$ cat src/rtl/zigzag_reorder.sv
`default_nettype none
// ============================================================================
// Module   : zigzag_reorder
// Function : Ping-pong buffered raster-to-zigzag reorder of 8x8 coefficient
//            blocks with AXI-Stream on both sides; ZIGZAG_PINGPONG_EN
//            selects two banks (overlapped load/drain), otherwise one bank.
// Revision : 1.0
// ============================================================================
module zigzag_reorder #(
   parameter int DATA_W = 16
) (
   input  logic              clk,
   input  logic              rst_n,
   input  logic [DATA_W-1:0] s_axis_tdata,
   input  logic              s_axis_tvalid,
   output logic              s_axis_tready,
   input  logic              s_axis_tlast,
   input  logic              s_axis_tuser,
   output logic [DATA_W-1:0] m_axis_tdata,
   output logic              m_axis_tvalid,
   input  logic              m_axis_tready,
   output logic              m_axis_tlast,
   output logic              m_axis_tuser,
   output logic              blk_err
);

`ifdef ZIGZAG_PINGPONG_EN
   localparam logic PINGPONG = 1'b1;
`else
   localparam logic PINGPONG = 1'b0;
`endif

   localparam logic [5:0] ZZ [64] = '{
      6'd0,  6'd1,  6'd8,  6'd16, 6'd9,  6'd2,  6'd3,  6'd10,
      6'd17, 6'd24, 6'd32, 6'd25, 6'd18, 6'd11, 6'd4,  6'd5,
      6'd12, 6'd19, 6'd26, 6'd33, 6'd40, 6'd48, 6'd41, 6'd34,
      6'd27, 6'd20, 6'd13, 6'd6,  6'd7,  6'd14, 6'd21, 6'd28,
      6'd35, 6'd42, 6'd49, 6'd56, 6'd57, 6'd50, 6'd43, 6'd36,
      6'd29, 6'd22, 6'd15, 6'd23, 6'd30, 6'd37, 6'd44, 6'd51,
      6'd58, 6'd59, 6'd52, 6'd45, 6'd38, 6'd31, 6'd39, 6'd46,
      6'd53, 6'd60, 6'd61, 6'd54, 6'd47, 6'd55, 6'd62, 6'd63};

   typedef enum logic [0:0] {RD_IDLE = 1'b0, RD_SEND = 1'b1} rd_state_t;

   logic [DATA_W-1:0] mem [128];
   logic [1:0]        full, full_eff, full_nx, tu;
   logic              wbank, rbank, rbank_nx, nb, started;
   logic [5:0]        wcnt, rcnt, rcnt_nx, rcnt_inc;
   rd_state_t         state, state_nx;
   logic              acc, blk_end, clr;
   logic              valid_nx, last_nx, user_nx;
   logic [DATA_W-1:0] data_nx;

   assign s_axis_tready = started & ~full[wbank];
   assign acc           = s_axis_tvalid & s_axis_tready;
   assign blk_end       = acc & (wcnt == 6'd63);
   assign nb            = PINGPONG ? ~rbank : rbank;
   assign rcnt_inc      = rcnt + 6'd1;

   // A block completing this cycle counts as full so the drain can start
   // on the same edge and the first output appears one cycle later.
   always_comb begin
      full_eff = full;
      if (blk_end) full_eff[wbank] = 1'b1;
      full_nx = full_eff;
      if (clr) full_nx[rbank] = 1'b0;
   end

   always_ff @(posedge clk) begin
      if (acc) mem[{wbank, wcnt}] <= s_axis_tdata;
   end

   always_ff @(posedge clk or negedge rst_n) begin
      if (!rst_n) begin
         started <= 1'b0;
         wcnt    <= 6'd0;
         wbank   <= 1'b0;
         tu      <= 2'b00;
         full    <= 2'b00;
         blk_err <= 1'b0;
      end else begin
         started <= 1'b1;
         full    <= full_nx;
         if (acc) begin
            wcnt <= wcnt + 6'd1;
            if (wcnt == 6'd0) tu[wbank] <= s_axis_tuser;
            if (blk_end) wbank <= PINGPONG ? ~wbank : 1'b0;
            if (s_axis_tlast != (wcnt == 6'd63)) blk_err <= 1'b1;
         end
      end
   end

   always_comb begin
      state_nx = state;
      rcnt_nx  = rcnt;
      rbank_nx = rbank;
      valid_nx = m_axis_tvalid;
      last_nx  = m_axis_tlast;
      user_nx  = m_axis_tuser;
      data_nx  = m_axis_tdata;
      clr      = 1'b0;
      case (state)
         RD_IDLE: begin
            if (full_eff[rbank]) begin
               state_nx = RD_SEND;
               rcnt_nx  = 6'd0;
               valid_nx = 1'b1;
               last_nx  = 1'b0;
               user_nx  = tu[rbank];
               data_nx  = mem[{rbank, 6'd0}];
            end
         end
         RD_SEND: begin
            if (m_axis_tvalid && m_axis_tready) begin
               if (rcnt == 6'd63) begin
                  clr      = 1'b1;
                  rbank_nx = nb;
                  rcnt_nx  = 6'd0;
                  last_nx  = 1'b0;
                  if ((nb != rbank) && full_eff[nb]) begin
                     user_nx = tu[nb];
                     data_nx = mem[{nb, 6'd0}];
                  end else begin
                     state_nx = RD_IDLE;
                     valid_nx = 1'b0;
                     user_nx  = 1'b0;
                  end
               end else begin
                  rcnt_nx = rcnt_inc;
                  last_nx = (rcnt == 6'd62);
                  user_nx = 1'b0;
                  data_nx = mem[{rbank, ZZ[rcnt_inc]}];
               end
            end
         end
         default: state_nx = RD_IDLE;
      endcase
   end

   always_ff @(posedge clk or negedge rst_n) begin
      if (!rst_n) begin
         state         <= RD_IDLE;
         rcnt          <= 6'd0;
         rbank         <= 1'b0;
         m_axis_tvalid <= 1'b0;
         m_axis_tlast  <= 1'b0;
         m_axis_tuser  <= 1'b0;
         m_axis_tdata  <= '0;
      end else begin
         state         <= state_nx;
         rcnt          <= rcnt_nx;
         rbank         <= rbank_nx;
         m_axis_tvalid <= valid_nx;
         m_axis_tlast  <= last_nx;
         m_axis_tuser  <= user_nx;
         m_axis_tdata  <= data_nx;
      end
   end

endmodule
`default_nettype wire
$ cat config.mk
export PLATFORM = ihp-sg13g2
export DESIGN_NAME = zigzag_reorder
export DESIGN_NICKNAME = d
export VERILOG_FILES = /design/src/rtl/zigzag_reorder.sv
export SDC_FILE = /design/constraint.sdc
export NUM_CORES = 1
export LEC_CHECK = 0
export ABC_AREA = 1
export CAP_MARGIN = 40
export CORE_MARGIN = 20
export CORE_UTILIZATION = 31
export DETAILED_ROUTE_END_ITERATION = 10
export DONT_BUFFER_PORTS = 1
export PLACE_DENSITY = 0.43
export SLEW_MARGIN = 20
export SYNTH_ARGS = -nofsm -noshare
export SYNTH_HDL_FRONTEND = slang
export SYNTH_SLANG_ARGS = --single-unit
$ cat constraint.sdc
create_clock -name clk -period 2.5 [get_ports clk]
set_input_delay 0.25 -clock clk [delete_from_list [all_inputs] [get_ports clk]]
set_output_delay 0.25 -clock clk [all_outputs]
set_load 0.02 [all_outputs]
# Word level (Yosys, flattened, before mapping)
# Memories as Yosys holds them, arrays and structs flattened.
# Cells that the tools add are included.
[word_totals]
mem_bits_rw = 2048
out_inout_bits = 21
input_bits = 22
ff_bits = 37
n_memories = 2
rom_bits = 384
elab_cells = 69
[mem_list]
columns = ["memory", "words", "width", "rd", "rd_clocked_by_memory_dff", "write_ports", "line_no", "source"]
rows = [
  ["mem", 128, 16, 2, 0, 1, "45", "logic [DATA_W-1:0] mem [128];"],
  ["(name not given)", 64, 6, 1, 0, 0, "132", "data_nx = mem[{rbank, ZZ[rcnt_inc]}];"],
]
[classes]
bitwise = 6
muxes = 32
reduce_logical = 7
eq_ne = 8
magnitude_cmp = 1
n_addsub = 2
[ops]
columns = ["op", "count"]
rows = [
  ["$mux W16", 3],
  ["$pmux W16 S2", 1],
  ["$mux W6", 5],
  ["$eq A6 B6 Y1 const B", 3],
  ["$mux W1", 18],
  ["$add A6 B1 Y6 const B", 2],
  ["$pmux W6 S2", 1],
  ["$pmux W1 S2", 4],
  ["$ge A7 B7 Y1 const B", 1],
  ["$not A6 Y7", 1],
  ["$logic_not A6 Y1", 1],
  ["$reduce_and A2 Y1", 3],
  ["$reduce_and A3 Y1", 2],
  ["$ne A2 B1 Y1 const B", 2],
  ["$ne A2 B2 Y1 const B", 2],
  ["$and A1 B1 Y1", 3],
  ["$not A1 Y1", 2],
  ["$logic_and A1 B1 Y1", 1],
  ["$ne A1 B1 Y1", 1],
]

# Longest topological paths before layout
# Gate-level depths: netlist of run 1.
# An unclocked memory read counts as a cell.
[logic_depth]
ltp_word = 9
depth_mapped = 26
mapped_depth_nobuf = 20

# Least setup slack after synthesis of run 1
# OpenSTA, ideal clock, no wires.
[synth_timing]
kind = "register to register"
start = "register rcnt[1]"
end = "register m_axis_tdata[13]"
required_ps = 2377
setup_ps = 123
synth_period_minus_slack_ps = 1951
arrival_ps = 1828
path_stages_with_launch = 25
slack_ps = 549
cell_sequence = "dfrbpq_1 -> buf_8 -> nand2_2 -> nor2_2 -> buf_8 -> xnor2_1 -> buf_8 -> nand2_1 -> nand2_1 -> nand2_2 -> buf_8 -> nand2_2 -> buf_16 -> buf_16 -> buf_16 -> buf_16 -> o21ai_1 -> nand2_1 -> o21ai_1 -> nand2_1 -> a21oi_2 -> nand2_1 -> nand3_1 -> nand3_1 -> a21oi_1"
[synth_via]
elab_chain_cells = 9
[synth_rtl]
columns = ["item", "line_no", "source"]
rows = [
  ["from (decl)", "48", "logic [5:0] wcnt, rcnt, rcnt_nx, rcnt_inc;"],
  ["from (signal assigned)", "151", "rcnt <= rcnt_nx;"],
  ["$add A6 B1 Y6", "58", "assign rcnt_inc = rcnt + 6'd1;"],
  ["$not A6 Y7 (not written as such)", "132", ""],
  ["$mem_v2 Z64 W6", "n/a", ""],
  ["$mux W6 (not written as such) (2 in a row)", "132", ""],
  ["$mem_v2 Z128 W16", "n/a", ""],
  ["$mux W16", "115", "if (rcnt == 6'd63) begin"],
  ["$mux W16", "114", "if (m_axis_tvalid && m_axis_tready) begin"],
  ["$pmux W16 S2", "102", "case (state)"],
  ["to (signal assigned)", "156", "m_axis_tdata <= data_nx;"],
  ["to (decl)", "19", "output logic [DATA_W-1:0] m_axis_tdata,"],
]
# Several ways; a longest one is shown, not always the timed one. The select of a mux whose other input is x is not followed.
# A chain may end at the register's enable or synchronous reset.

# Worst setup path after layout of run 1
[layout_timing]
start = "register rcnt[0]"
end = "register m_axis_tdata[15]"
# Same word-level chain as after synthesis.

==> impl.org, run 1 <==
** Route
- Wires add up to between 200,000 and 300,000 um.
- DR DRC count :: 0
- Number of detailed-routing iterations run before antenna repair :: 7
- Iteration-0 DRC Markers :: 2,274
- The detailed router placed between 40,000 and 50,000 vias in this run.
- WL per Instance :: 33.1 um
- The detail route stage leaves a number of antenna-violating nets equal to 0.
- Metal3 WL :: around 130,000 um
- Wire segments on Metal4 add up to around 6500 um in the final route.
- After detailed routing, the wire length on Metal2 is around 140,000 um.
- Via-per-instance ratio :: approximately 5.7

** Die
- Area of the core :: about 320,000 um2
- Row count :: 149
- Chip Width :: ~600 um
- Chip Height :: about 600 um
- In this run the count of I/O pins placed on the die edge is 43.
- The die covers between 300,000 and 400,000 um2.
- Starting Density :: 0.312
- The flow inserted 0 tap cells.

** CTS
- The tree is rooted in a buf_16.
- Inserted Clock Buffers :: approximately 180
- Clock-pin slew of the registers on the worst-case setup and hold paths :: around 0.03 ns
- Clock latency on the worst-skew pair, taken at its later pin, is roughly 0.45 ns.
- The clock net in this run drives a total of 1,060 sinks.
- TritonCTS built the clock tree.
- The H-tree was split into 5 levels.
- The longest clock path from root to sink contains 4 buffers.

** Timing
- Max Fclk :: 0.384 GHz
- Final hold violation count :: 0
- Final cycle utilization of the critical path :: 1.04
- Max-slew headroom at the worst pin :: 0.748
- PnR worst setup slack :: -0.103 ns
- Counting I/O delays and the setup requirement, the final critical path takes roughly 2.6 ns.
- Setup violations remaining at the end of the flow were counted as 6.
- At the pin with the least slew margin, the transition time is around 0.63 ns.
- Total count of max-transition violations in the final report :: 0
- Across the routed clock network, the largest skew measured is approximately 0.023 ns.
- Setup repair after global routing could not meet its margin everywhere.
- The max-fanout violation count is 1.

** Outcome
- The run finished, with violations left.
- The final reports fail on max-fanout violations, negative setup slack.

** Min path
- In this run the most critical hold path is launched from s_axis_tdata[2].
- Hold worst-path end :: mem[30][2]
- Counting instances, the worst hold path has a depth of 2.
- The tightest min-delay check is of the primary input to flip-flop type.

** Power
- Maximum ir drop on the vdd rail :: 38.7 mV
- The analysis attributes to cell leakage a power of about 13,000 nW.
- Of the total power, combinational logic draws 0.463.
- Sw Ratio :: 0.350
- Register share of total power :: 0.345
- Net switching power :: roughly 30 mW
- Power density over the cells :: between 700 and 800 nW/um2
- Internal Dissipation :: between 50 and 60 mW
- Clock share of power :: 0.192

** Global routing
- The first global-routing pass estimated between 300,000 and 400,000 um of wire.
- Grt ovf :: 0
- Global router's overall resource usage :: 0.0961
- Initial antenna violation count :: 4
- Number of global-route vias before repair :: 48,700
- Entering global routing, the biggest net connects 22 pins.

** Placement
- RePlAce Congestion :: roughly 0.48
- After detailed placement, the total cell area comes to ~110,000 um2.
- HPWL after detailed placement :: around 220,000 um
- Port buffering added 0 buffers.

** Critical path
- Setup slack on the worst reg-to-reg path comes out at -0.10 ns.
- Buffers plus inverters on the worst setup path :: 9
- Startpoint of the worst setup timing path :: rcnt[0]
- On the critical path, the stage with the largest delay is an instance of nand3_1.
- Data on the critical path arrives at its endpoint at 2.92 ns.
- Data on the critical path is required at its endpoint by 2.81 ns.
- Critical Path Source Type :: flip-flop
- The worst setup path is captured at a flip-flop.
- R2R Path End :: m_axis_tdata[15]
- Worst r2r src :: rcnt[0]
- Cell count of the worst reg-to-reg path :: 25
- Crit path max-delay family :: simple AND/OR/NAND/NOR gates
- In this design, the critical path's most frequently occurring cell is nand3_1.
- Slowest Stage Delay on Critical Path :: around 0.27 ns
- Maximum fanout encountered on the critical timing path :: 8
- The critical path in this run is classified as flip-flop to flip-flop.

** Final layout
- Antenna diode instance count :: 0
- At the end of the flow, the number of nets in the layout was 8,481.
- Final core utilization :: 0.386
- Area added between synthesis and finish :: 23.8%
- Post-route cell area :: approximately 120,000 um2
- Most used cells in the layout excluding fill and tap cells :: nand2_1, o21ai_1, dfrbpq_1
- The library cell used most frequently in the layout, excluding fill and tap cells, is nand2_1.
- The layout has 20,400 filler cells.
- Share of cells above drive strength 1 :: 0.104

** Synthesis
- For this run, the register share of the synthesized area comes to 0.523.
- Flops & latches, synth :: approximately 1,100
- Post-synthesis instance total :: 6,568
- Count of cell types in the netlist :: 31
- Each instance of the synthesized netlist takes up on average ~15 um2.
- Yosys warns :: 1
- After synthesis the cells add up to between 90,000 and 100,000 um2.

** Job
- Across the run, the number of max-cap violations was 0.
## worst register-to-register path: cells and delay by family (launching register included)
kind / cells / stage delay [ns]
buffers and inverters: 9 / 0.92
flip-flops: 1 / 0.20
AND/OR/NAND/NOR: 15 / 1.29
AO/OA/AOI/OAI: 1 / 0.08
## power groups by stage
stage | registers [mW] | logic, mW | clock network [mW]
final | 29.9 | 40.0 | 16.6
after CTS | 29.9 | 39.1 | 16.8
after detailed placement | 30.1 | 37.5 | 0
after global placement | 30.1 | 37.6 | 0
after global routing | 30.2 | 43.9 | 17.4
after floorplan | 29.3 | 21.3 | 0
## through the flow
step           setup TNS, ns  hold WS (ns)  std cells  total power, mW  worst slack, ns
6_report              -0.310         0.203       8463             86.5           -0.103
5_1_grt                -3.66        0.0547       8463             91.5           -0.303
4_1_cts               -0.867        0.0182       8443             85.8           -0.117
3_5_place_dp           -4.26         0.278       8194             67.6           -0.420
3_3_place_gp           -4.01         0.275       8190             67.6           -0.394
2_1_floorplan              0         0.265       7592             50.6            0.549
## cell type report
cell class | count | area, um2 | area share
tie | 1025 | 7440 | 0.0605
clock inverter | 1 | 10.9 | 0.0000886
clock buffer | 187 | 8480 | 0.0690
timing repair buffer | 1345 | 15100 | 0.123
multi-input combinational | 4688 | 39100 | 0.318
inverter | 157 | 889 | 0.00723
sequential | 1060 | 51900 | 0.423
## kinds of logic after synthesis
logic type | synth area share
compound gates | 0.118
xor+xnor | 0.00117
buf+inv | 0.0882
flops | 0.523
mux | 0.000365
other cells | 0.0000731
simple gates | 0.269
## Yosys cell counts
cell,count,area share
nand3b_1,86,0.011
inv_1,152,0.0083
nor2_2,8,0.00088
a21oi_2,2,0.00029
dfrbpq_1,1060,0.52
nor3_2,2,0.00033
inv_4,3,0.00033
nor2b_2,1,0.00013
o21ai_1,1108,0.10
buf_16,12,0.0055
a21oi_1,182,0.017
buf_8,128,0.030
buf_2,52,0.0048
nand2b_2,1,0.00015
tiehi,1,0.000073
buf_1,410,0.030
nor2_1,257,0.019
nand2b_1,139,0.013
nor2b_1,59,0.0054
nor3_1,23,0.0021
xnor2_1,6,0.00088
and2_1,1,0.000091
nand2_2,12,0.0013
xor2_1,2,0.00029
nand3_1,630,0.058
nand4_1,6,0.00066
buf_4,60,0.0088
mux2_1,2,0.00037
a22oi_1,1,0.00011
nand2_1,2160,0.16
inv_2,2,0.00015
## state kept, by name, indices dropped and copies added, names as in the netlist, 6 cells and up
signal / flops
wcnt: 6
rcnt: 6
mem: 1024
m_axis_tdata: 16
## layer usage
metal | share of wire | global-route usage
Metal2 | 0.50 | 0.219
Metal3 | 0.47 | 0.168
Metal4 | 0.023 | 0.00196
Metal5 | 0.0020 | 0.000401
## how the worst max path moves through the flow
stage,to,slack (ns),cells after the start
2_1_floorplan,m_axis_tdata[13],0.55,24
3_3_place_gp,m_axis_tdata[14],-0.39,24
3_5_place_dp,m_axis_tdata[13],-0.42,22
4_1_cts,m_axis_tdata[5],-0.12,25
5_1_grt,m_axis_tdata[13],-0.30,24
6_report,m_axis_tdata[15],-0.10,25
## what timing repair did
item / 4_1_cts / 5_1_grt
resized for setup: 162 / 145
setup buffers: 58 / 25
setup endpoints to repair: 16 / 17
hold buffers: 8 / 0
hold endpoints to repair: 37 / 0
pin swaps: 59 / 72
Note: power is estimated with default switching activity, not from simulation.
==> run 2, diff against run 1 <==
Settings changed: ABC_AREA 1 to default.
==> impl.org, run 2 <==
** Timing
- On the final layout, the worst clock skew is 0.0220 ns.
- For the pin with the worst max-slew slack, the measured transition is between 0.5 and 0.6 ns.
- The worst pin sits at a relative slew slack of 0.764.
- Of the available clock period, the critical path in the final layout requires 0.997.
- Based on the critical path, the design can be clocked at up to ~0.40 GHz.
- The final count of pins violating max slew was 0.
- Setup repair after global routing missed its margin :: yes
- On the final layout, the worst hold slack is -0.00474 ns.
- Final hold violation count :: 8
- In the final timing run, aggregate negative setup slack is 0 ns.
- Setup violations remaining at the end of the flow were counted as 0.
- Pins over their fanout limit :: 1
- Final critical-path required period :: 2.49 ns

** Global routing
- The first global-routing pass estimated between 300,000 and 400,000 um of wire.
- Global routing finished with a remaining overflow of 0.
- For this run, the total global-route usage over all layers was measured as 0.0951.
- The number of antenna violations at the first check in global routing was 14.
- Maximum number of pins on one net before global-route repair :: 54
- Number of global-route vias before repair :: approximately 36,000

** Critical path
- CP arrival :: approximately 2.8 ns
- R2r setup slk :: about 0.0082 ns
- Maximum fanout encountered on the critical timing path :: 8
- Worst r2r src :: rcnt[4]
- The endpoint identified for the worst register-to-register timing path is m_axis_tdata[11].
- Path type of the worst setup path :: flip-flop to flip-flop
- Cell count of the worst reg-to-reg path :: 15
- STA classifies the critical path endpoint as a flip-flop.
- The worst setup path is launched from a flip-flop.
- STA puts the critical path data required time at 2.80 ns.

** Final layout
- The register with the most flip-flops in the layout has 1,024 of them.
- With fillers left out, the area of the finished cells amounts to around 110,000 um2.
- In the final layout, the share of cells above drive strength 1 is 0.119.
- The library cells used most frequently in the layout, excluding fill and tap cells, are mux2_1, dfrbpq_1, tiehi.
- Largest registers in the final layout :: mem x1024, m_axis_tdata x16
- The filler cells instantiated in the layout total 18,200.
- Commonest non-fill, non-tap cell in the layout :: mux2_1
- Summing all multi-input logic gate instances after layout gives 36,600 um2.
- More flip-flops sit in one register than any other, and that register is mem.
- Nets :: ~5,400
- Final core utilization :: 0.378
- Across the whole layout, storage elements account for about 52,000 um2.
- Compared with the post-synthesis result, the final layout area differs by 21.2%.

** Die
- Row count :: 145
- IO Pins :: between 40 and 50
- Area of the core :: roughly 300,000 um2
- The initial utilization of the core area, before any placement, comes to 0.312.
- The die covers roughly 350,000 um2.
- Chip Height :: about 590 um
- The flow inserted 0 tap cells.
- Chip Width :: ~600 um

** Synthesis
- The synthesized design spends more area on one cell type than any other, namely dfrbpq_1.
- Flops & latches, synth :: approximately 1,100
- Synth top area share :: 0.551
- List of most frequent post-synthesis cells :: mux2_1, dfrbpq_1, nand2_1
- Post-Synthesis Mean Instance Area :: ~24 um2
- Most frequent cell after synthesis :: mux2_1
- Count of cell types in the netlist :: between 40 and 50
- After synthesis the cells add up to approximately 94,000 um2.
- The most used flip-flop cell after synthesis is dfrbpq_1.
- Yosys warns :: 1
- The share of the Yosys chip area taken by registers is 0.551.
- Yosys attributes the largest share of cell area to dfrbpq_1, mux2_1, mux4_1, buf_8, nand2_1.
- In the synthesized netlist, the number of instances is roughly 3,900.

** Min path
- For hold timing, the worst endpoint is mem[36][6].
- WHS Path Cells :: 1
- In this run the most critical hold path is launched from s_axis_tdata[6].
- Classification of the worst-slack hold path :: primary input to flip-flop

** Route
- After detailed routing, the number of remaining DRC violations is 0.
- Dividing the detail-routed wire length by the instance count gives 48.8 um.
- The first routing iteration left around 1,800 violations.
- Detailed-route wire length :: 268,000 um
- Number of detailed-routing iterations run before antenna repair :: 5
- For this block, the via count after detailed routing is around 34,000.
- Metal3 WL :: 127,000 um
- Dividing the detail-routed via count by the number of cells gives just over 6.
- Metal2 Wirelength :: roughly 130,000 um
- Once detail routing completed, the nets flagged for antenna violations numbered 0.
- Detailed routing placed a total of between 5000 and 6000 um of wire on Metal4.

** Placement
- Buffers on Ports :: 0
- Post-place instance area :: 103,000 um2
- Routability-driven placement finished with a final weighted congestion of roughly 0.49.
- HPWL after detailed placement :: 187,000 um

** Outcome
- The flow ran to the end, but the final reports show violations.
- The checks that failed: negative hold slack, max-fanout violations.

** Job
- Number of max-capacitance violations reported :: 0

** CTS
- The tree is rooted in a buf_16.
- TritonCTS built the clock tree.
- CTS max path bufs :: 4
- Clock Latency Late Sink :: about 0.44 ns
- CTS sink cnt :: between 1,000 and 1,500
- Clock-pin slew of the registers on the worst-case setup and hold paths :: about 0.02 ns
- H-tree levels :: 5
- Clock tree synthesis inserted a total of approximately 180 buffers.

** Power
- The worst-case IR drop observed on VDD is 14.3 mV.
- In this run the static leakage power is approximately 13,000 nW.
- For this design the ratio of total power to cell area is ~420 nW/um2.
run 2: changes by cell type in the layout (fill, tap and decap cells not counted), moves of 94 or more:
cell / change
o21ai_1: -1018
nand3_1: -537
nand2b_1: -108
mux4_1: +150
nand2_1: -1893
nor2_1: -94
inv_1: -128
buf_1: -457
mux2_1: +1165
run 2: critical path: stages (launching register included):
cell	delay [ns]
dfrbpq_2	0.21
buf_8	0.09
buf_4	0.12
xnor2_1	0.09
mux2_1	0.12
a22oi_1	0.11
and3_2	0.24
buf_8	0.13
buf_8	0.11
mux4_1	0.16
or2_1	0.10
o21ai_1	0.11
o21ai_1	0.38
buf_8	0.17
nand3_1	0.10
a22oi_1	0.10
run 2: worst max-delay path by stage:
stage                 start          endpoint  slack [ns]  cells after the start
CTS                 rcnt[0]  m_axis_tdata[11]       0.008                     16
global route        rcnt[4]  m_axis_tdata[11]       -0.11                     15
finish              rcnt[4]  m_axis_tdata[11]       0.008                     15
detailed placement  rcnt[3]   m_axis_tdata[4]       -0.25                     15
floorplan           rcnt[4]   m_axis_tdata[9]        0.67                     14
global placement    rcnt[3]   m_axis_tdata[7]       -0.25                     14
run 2: where the power goes:
group | total (mW) | switching, mW | internal (mW)
logic | 3.29 | 1.36 | 1.93
registers | 27.6 | 0.977 | 26.6
clock network | 16.6 | 5.69 | 10.9
run 2: routing by layer:
metal | share of wire | GRT usage | vias to the layer above
Metal1 | - | - | 17000
Metal2 | 0.50 | 0.216 | 16100
Metal3 | 0.47 | 0.166 | 708
Metal4 | 0.022 | 0.00187 | 142
Metal5 | 0.0059 | 0.000431 | -
run 2: logic make-up after synthesis:
kind of cell / share of synthesized area
xor+xnor: 0.00138
buf+inv: 0.0631
mux: 0.285
compound gates: 0.0349
flops: 0.551
simple gates: 0.0645
other cells: 0.0000769
run 2: stage by stage:
stage	setup slack, ns	instances	power, mW
global placement	-0.254	5076	30.8
floorplan	0.668	4889	29.9
global route	-0.106	5473	48.6
finish	0.00825	5480	47.4
detailed placement	-0.248	5076	30.8
CTS	0.00806	5315	47.5
run 2: cell type report:
| class | count | share of cell area |
|---|---|---|
| Clock buffer | 187 | 0.0742 |
| Multi-Input combinational cell | 2335 | 0.320 |
| Inverter | 25 | 0.00127 |
| Tie cell | 1025 | 0.0651 |
| Timing Repair Buffer | 766 | 0.0809 |
| Antenna cell | 81 | 0.00386 |
| Clock inverter | 1 | 0.0000952 |
| Sequential cell | 1060 | 0.454 |
run 2: timing repair:
action                                  CTS  global route
pin swaps                                 8            42
setup buffers                            16            21
gates cloned                              0             0
gates resized for setup                  24            70
endpoints found under the hold margin   366             4
endpoints found under the setup margin   14            16
hold buffers                             35             3
==> run 3, diff against run 2 <==
Settings changed: CORE_UTILIZATION 31 to 35, PLACE_DENSITY 0.43 to 0.48.
==> impl.org, run 3 (synthesized netlist as in run 2, its figures left out) <==
** Route
- For this run, the detailed router's first-pass iteration total came to 5.
- For this block, the via count after detailed routing is 35,500.
- Antenna-violating nets left :: 0
- After the first detailed-routing iteration, the DRC count stood at between 2,000 and 2,500.
- In the final routing, the length of wire on Metal2 measures ~130,000 um.
- Metal3 WL :: around 130,000 um
- After detailed routing, the Metal4 layer carries 10,500 um of wire.
- After detailed routing, the average wire length per cell comes to about 47 um.
- Dividing the detail-routed via count by the number of cells gives ~6.2.
- For this run, design rule violations remaining after detail routing come to 0.
- Detailed-route wire length :: 271,000 um

** Timing
- Final hold violation count :: 24
- Pins over their fanout limit :: 1
- On the final layout, the worst clock skew is ~0.018 ns.
- On the final layout, the worst hold slack is -0.0191 ns.
- Number of setup violations in the final report :: 3
- Final critical-path required period :: 2.54 ns
- Setup repair after global routing missed its margin :: yes
- Based on the critical path, the design can be clocked at up to 0.394 GHz.
- PnR worst setup slack :: -0.0374 ns
- Max-slew headroom at the worst pin :: 0.774
- Final cycle utilization of the critical path :: 1.01
- Total count of max-transition violations in the final report :: 0
- For the pin with the worst max-slew slack, the measured transition is 0.567 ns.

** Critical path
- Of all nets on the critical path, the largest fanout is 8.
- List of cells traversed by the critical path :: buf_8 > buf_8 > nor2_2 > a221oi_1 > a22oi_1 > buf_2 > buf_16 > buf_16 > buf_16 > mux4_1 > a22oi_1 > buf_2 > a21o_1 > nand4_1 > a21o_1
- The cell family contributing the most delay on the critical path is compound AO/OA/AOI/OAI gates.
- For this design, the slowest cell found on the critical path is nand4_1.
- STA classifies the critical path startpoint as a flip-flop.
- The worst setup path is of the flip-flop to flip-flop kind.
- Slowest Stage Delay on Critical Path :: 0.38 ns
- The critical path contains buffers and inverters numbering 7 combined.
- The cell that appears most often on the critical path is buf_16.
- The setup check on the worst reg-to-reg path leaves a slack of -0.04 ns.
- Crit end category :: flip-flop
- CP arrival :: around 2.9 ns
- For the worst setup path, the data required time is 2.81 ns.

** Die
- In this run the vertical extent of the chip is 559 um.
- In this run the count of I/O pins placed on the die edge is 43.
- Starting Density :: 0.354
- The flow inserted 0 tap cells.
- Area of the core :: 267,000 um2
- The die covers approximately 310,000 um2.
- Chip Width :: between 500 and 600 um
- In this run the core area contains around 140 standard-cell rows.

** CTS
- CTS sink cnt :: around 1,100
- Inserted Clock Buffers :: about 180
- CTS built an H-tree with a depth of 5.
- For the worst-skew pair, the clock arrives at the later sink with an insertion delay of approximately 0.44 ns.
- Library cell used as clock root buffer :: buf_16
- The clock passes through at most 4 buffers.
- Clock tree from TritonCTS :: built
- After clock tree synthesis, the clock-pin slew on the worst setup and hold paths is about 0.030 ns.

** Final layout
- The register with the most flip-flops in the layout has 1,024 of them.
- In the layout the commonest cells are mux2_1, dfrbpq_1, tiehi.
- Leaving out fill and tap cells, the most frequent cell in the layout is mux2_1.
- After the last flow step, the layout net total stands at around 5,500.
- Share of cells above drive strength 1 :: 0.127
- Counting the fill cells in the layout gives about 15,000.
- Largest reg by FF count :: mem
- From synthesis to final layout, the design area changed by 23.9%.
- The largest registers in the layout are mem x1024, m_axis_tdata x16.

** Outcome
- Result of the run :: finished with violations
- Violated checks :: negative hold slack, max-fanout violations, negative setup slack

** Global routing
- Entering global routing, the biggest net connects 60 pins.
- Initial antenna violation count :: 12
- Global router's overall resource usage :: 0.107
- Grt ovf :: 0
- The first global-routing pass estimated 356,000 um of wire.
- The via count of the first global-routing pass came to about 36,000.

** Job
- Number of max-capacitance violations reported :: 0

** Power
- The completed layout was analyzed and its total power is about 48 mW.
- Maximum ir drop on the vdd rail :: about 9.7 mV
- In this run the static leakage power is between 10,000 and 15,000 nW.
- Power density over the cells :: 407 nW/um2

** Min path
- Classification of the worst-slack hold path :: primary input to flip-flop

** Placement
- HPWL after detailed placement :: 185,000 um
- RePlAce Congestion :: roughly 0.52
- Buffers on Ports :: 0
[run 3: power by group]
group | switching, mW | internal, mW | total, mW
clock | 5.63 | 10.9 | 16.6
combinational | 1.43 | 1.94 | 3.37
sequential | 1.02 | 26.6 | 27.6
[run 3: what timing repair did]
action | in CTS | in global routing
pin swaps | 22 | 80
setup endpoints to repair | 13 | 27
gates cloned | 0 | 0
endpoints found under the hold margin | 315 | 17
setup buffers | 20 | 84
hold buffers | 57 | 5
resized for setup | 60 | 171
[run 3: per-stage QoR]
stage	TNS, ns	cells	util	setup WS, ns	area, um2
floorplan	0	4889	-	0.668	102000
global placement	-1.94	5086	0.387	-0.477	103000
detailed placement	-1.95	5086	0.387	-0.429	103000
CTS	-0.131	5350	0.424	-0.106	113000
global route	-1.01	5695	0.437	-0.188	117000
finish	-0.0686	5738	0.438	-0.0374	117000
[run 3: layer usage]
| layer | global-route usage | part of all wire | vias up |
|---|---|---|---|
| Metal5 | 0.00120 | 0.0049 | - |
| Metal4 | 0.00382 | 0.039 | 84 |
| Metal3 | 0.182 | 0.47 | 987 |
| Metal2 | 0.247 | 0.49 | 17100 |
| Metal1 | - | - | 17400 |
[run 3: worst register-to-register path: stages (launching register included)]
cell and delay [ns]:
dfrbpq_2 0.25, buf_8 0.12, buf_8 0.07, nor2_2 0.03, a221oi_1 0.22, a22oi_1 0.12, buf_2 0.13, buf_16 0.09
buf_16 0.08, buf_16 0.07, mux4_1 0.20, a22oi_1 0.18, buf_2 0.14, a21o_1 0.15, nand4_1 0.38, a21o_1 0.20
[run 3: path summary, 6_finish.rpt]
path                                 start         endpoint  cells after the start
max in group asynchronous            rst_n          wcnt[1]                      4
setup reg to reg                   rcnt[3]  m_axis_tdata[9]                     15
hold / removal             s_axis_tdata[6]        mem[9][6]                      1
hold reg to reg                      tu[0]     m_axis_tuser                      2
min in group asynchronous            rst_n          blk_err                      2
setup / recovery                   rcnt[3]  m_axis_tdata[9]                     15
[run 3: final cells by class]
cell class              instances  area (um2)  share of cell area
repair buffers                865       10800              0.0928
tie cells                    1025        7440              0.0636
inverters                      25         145             0.00124
clock inverters                 1        5.44           0.0000466
flip-flops and latches       1060       51900               0.444
clock buffers                 188        8510              0.0728
multi-input cells            2335       36700               0.314
diodes                        239        1300              0.0111
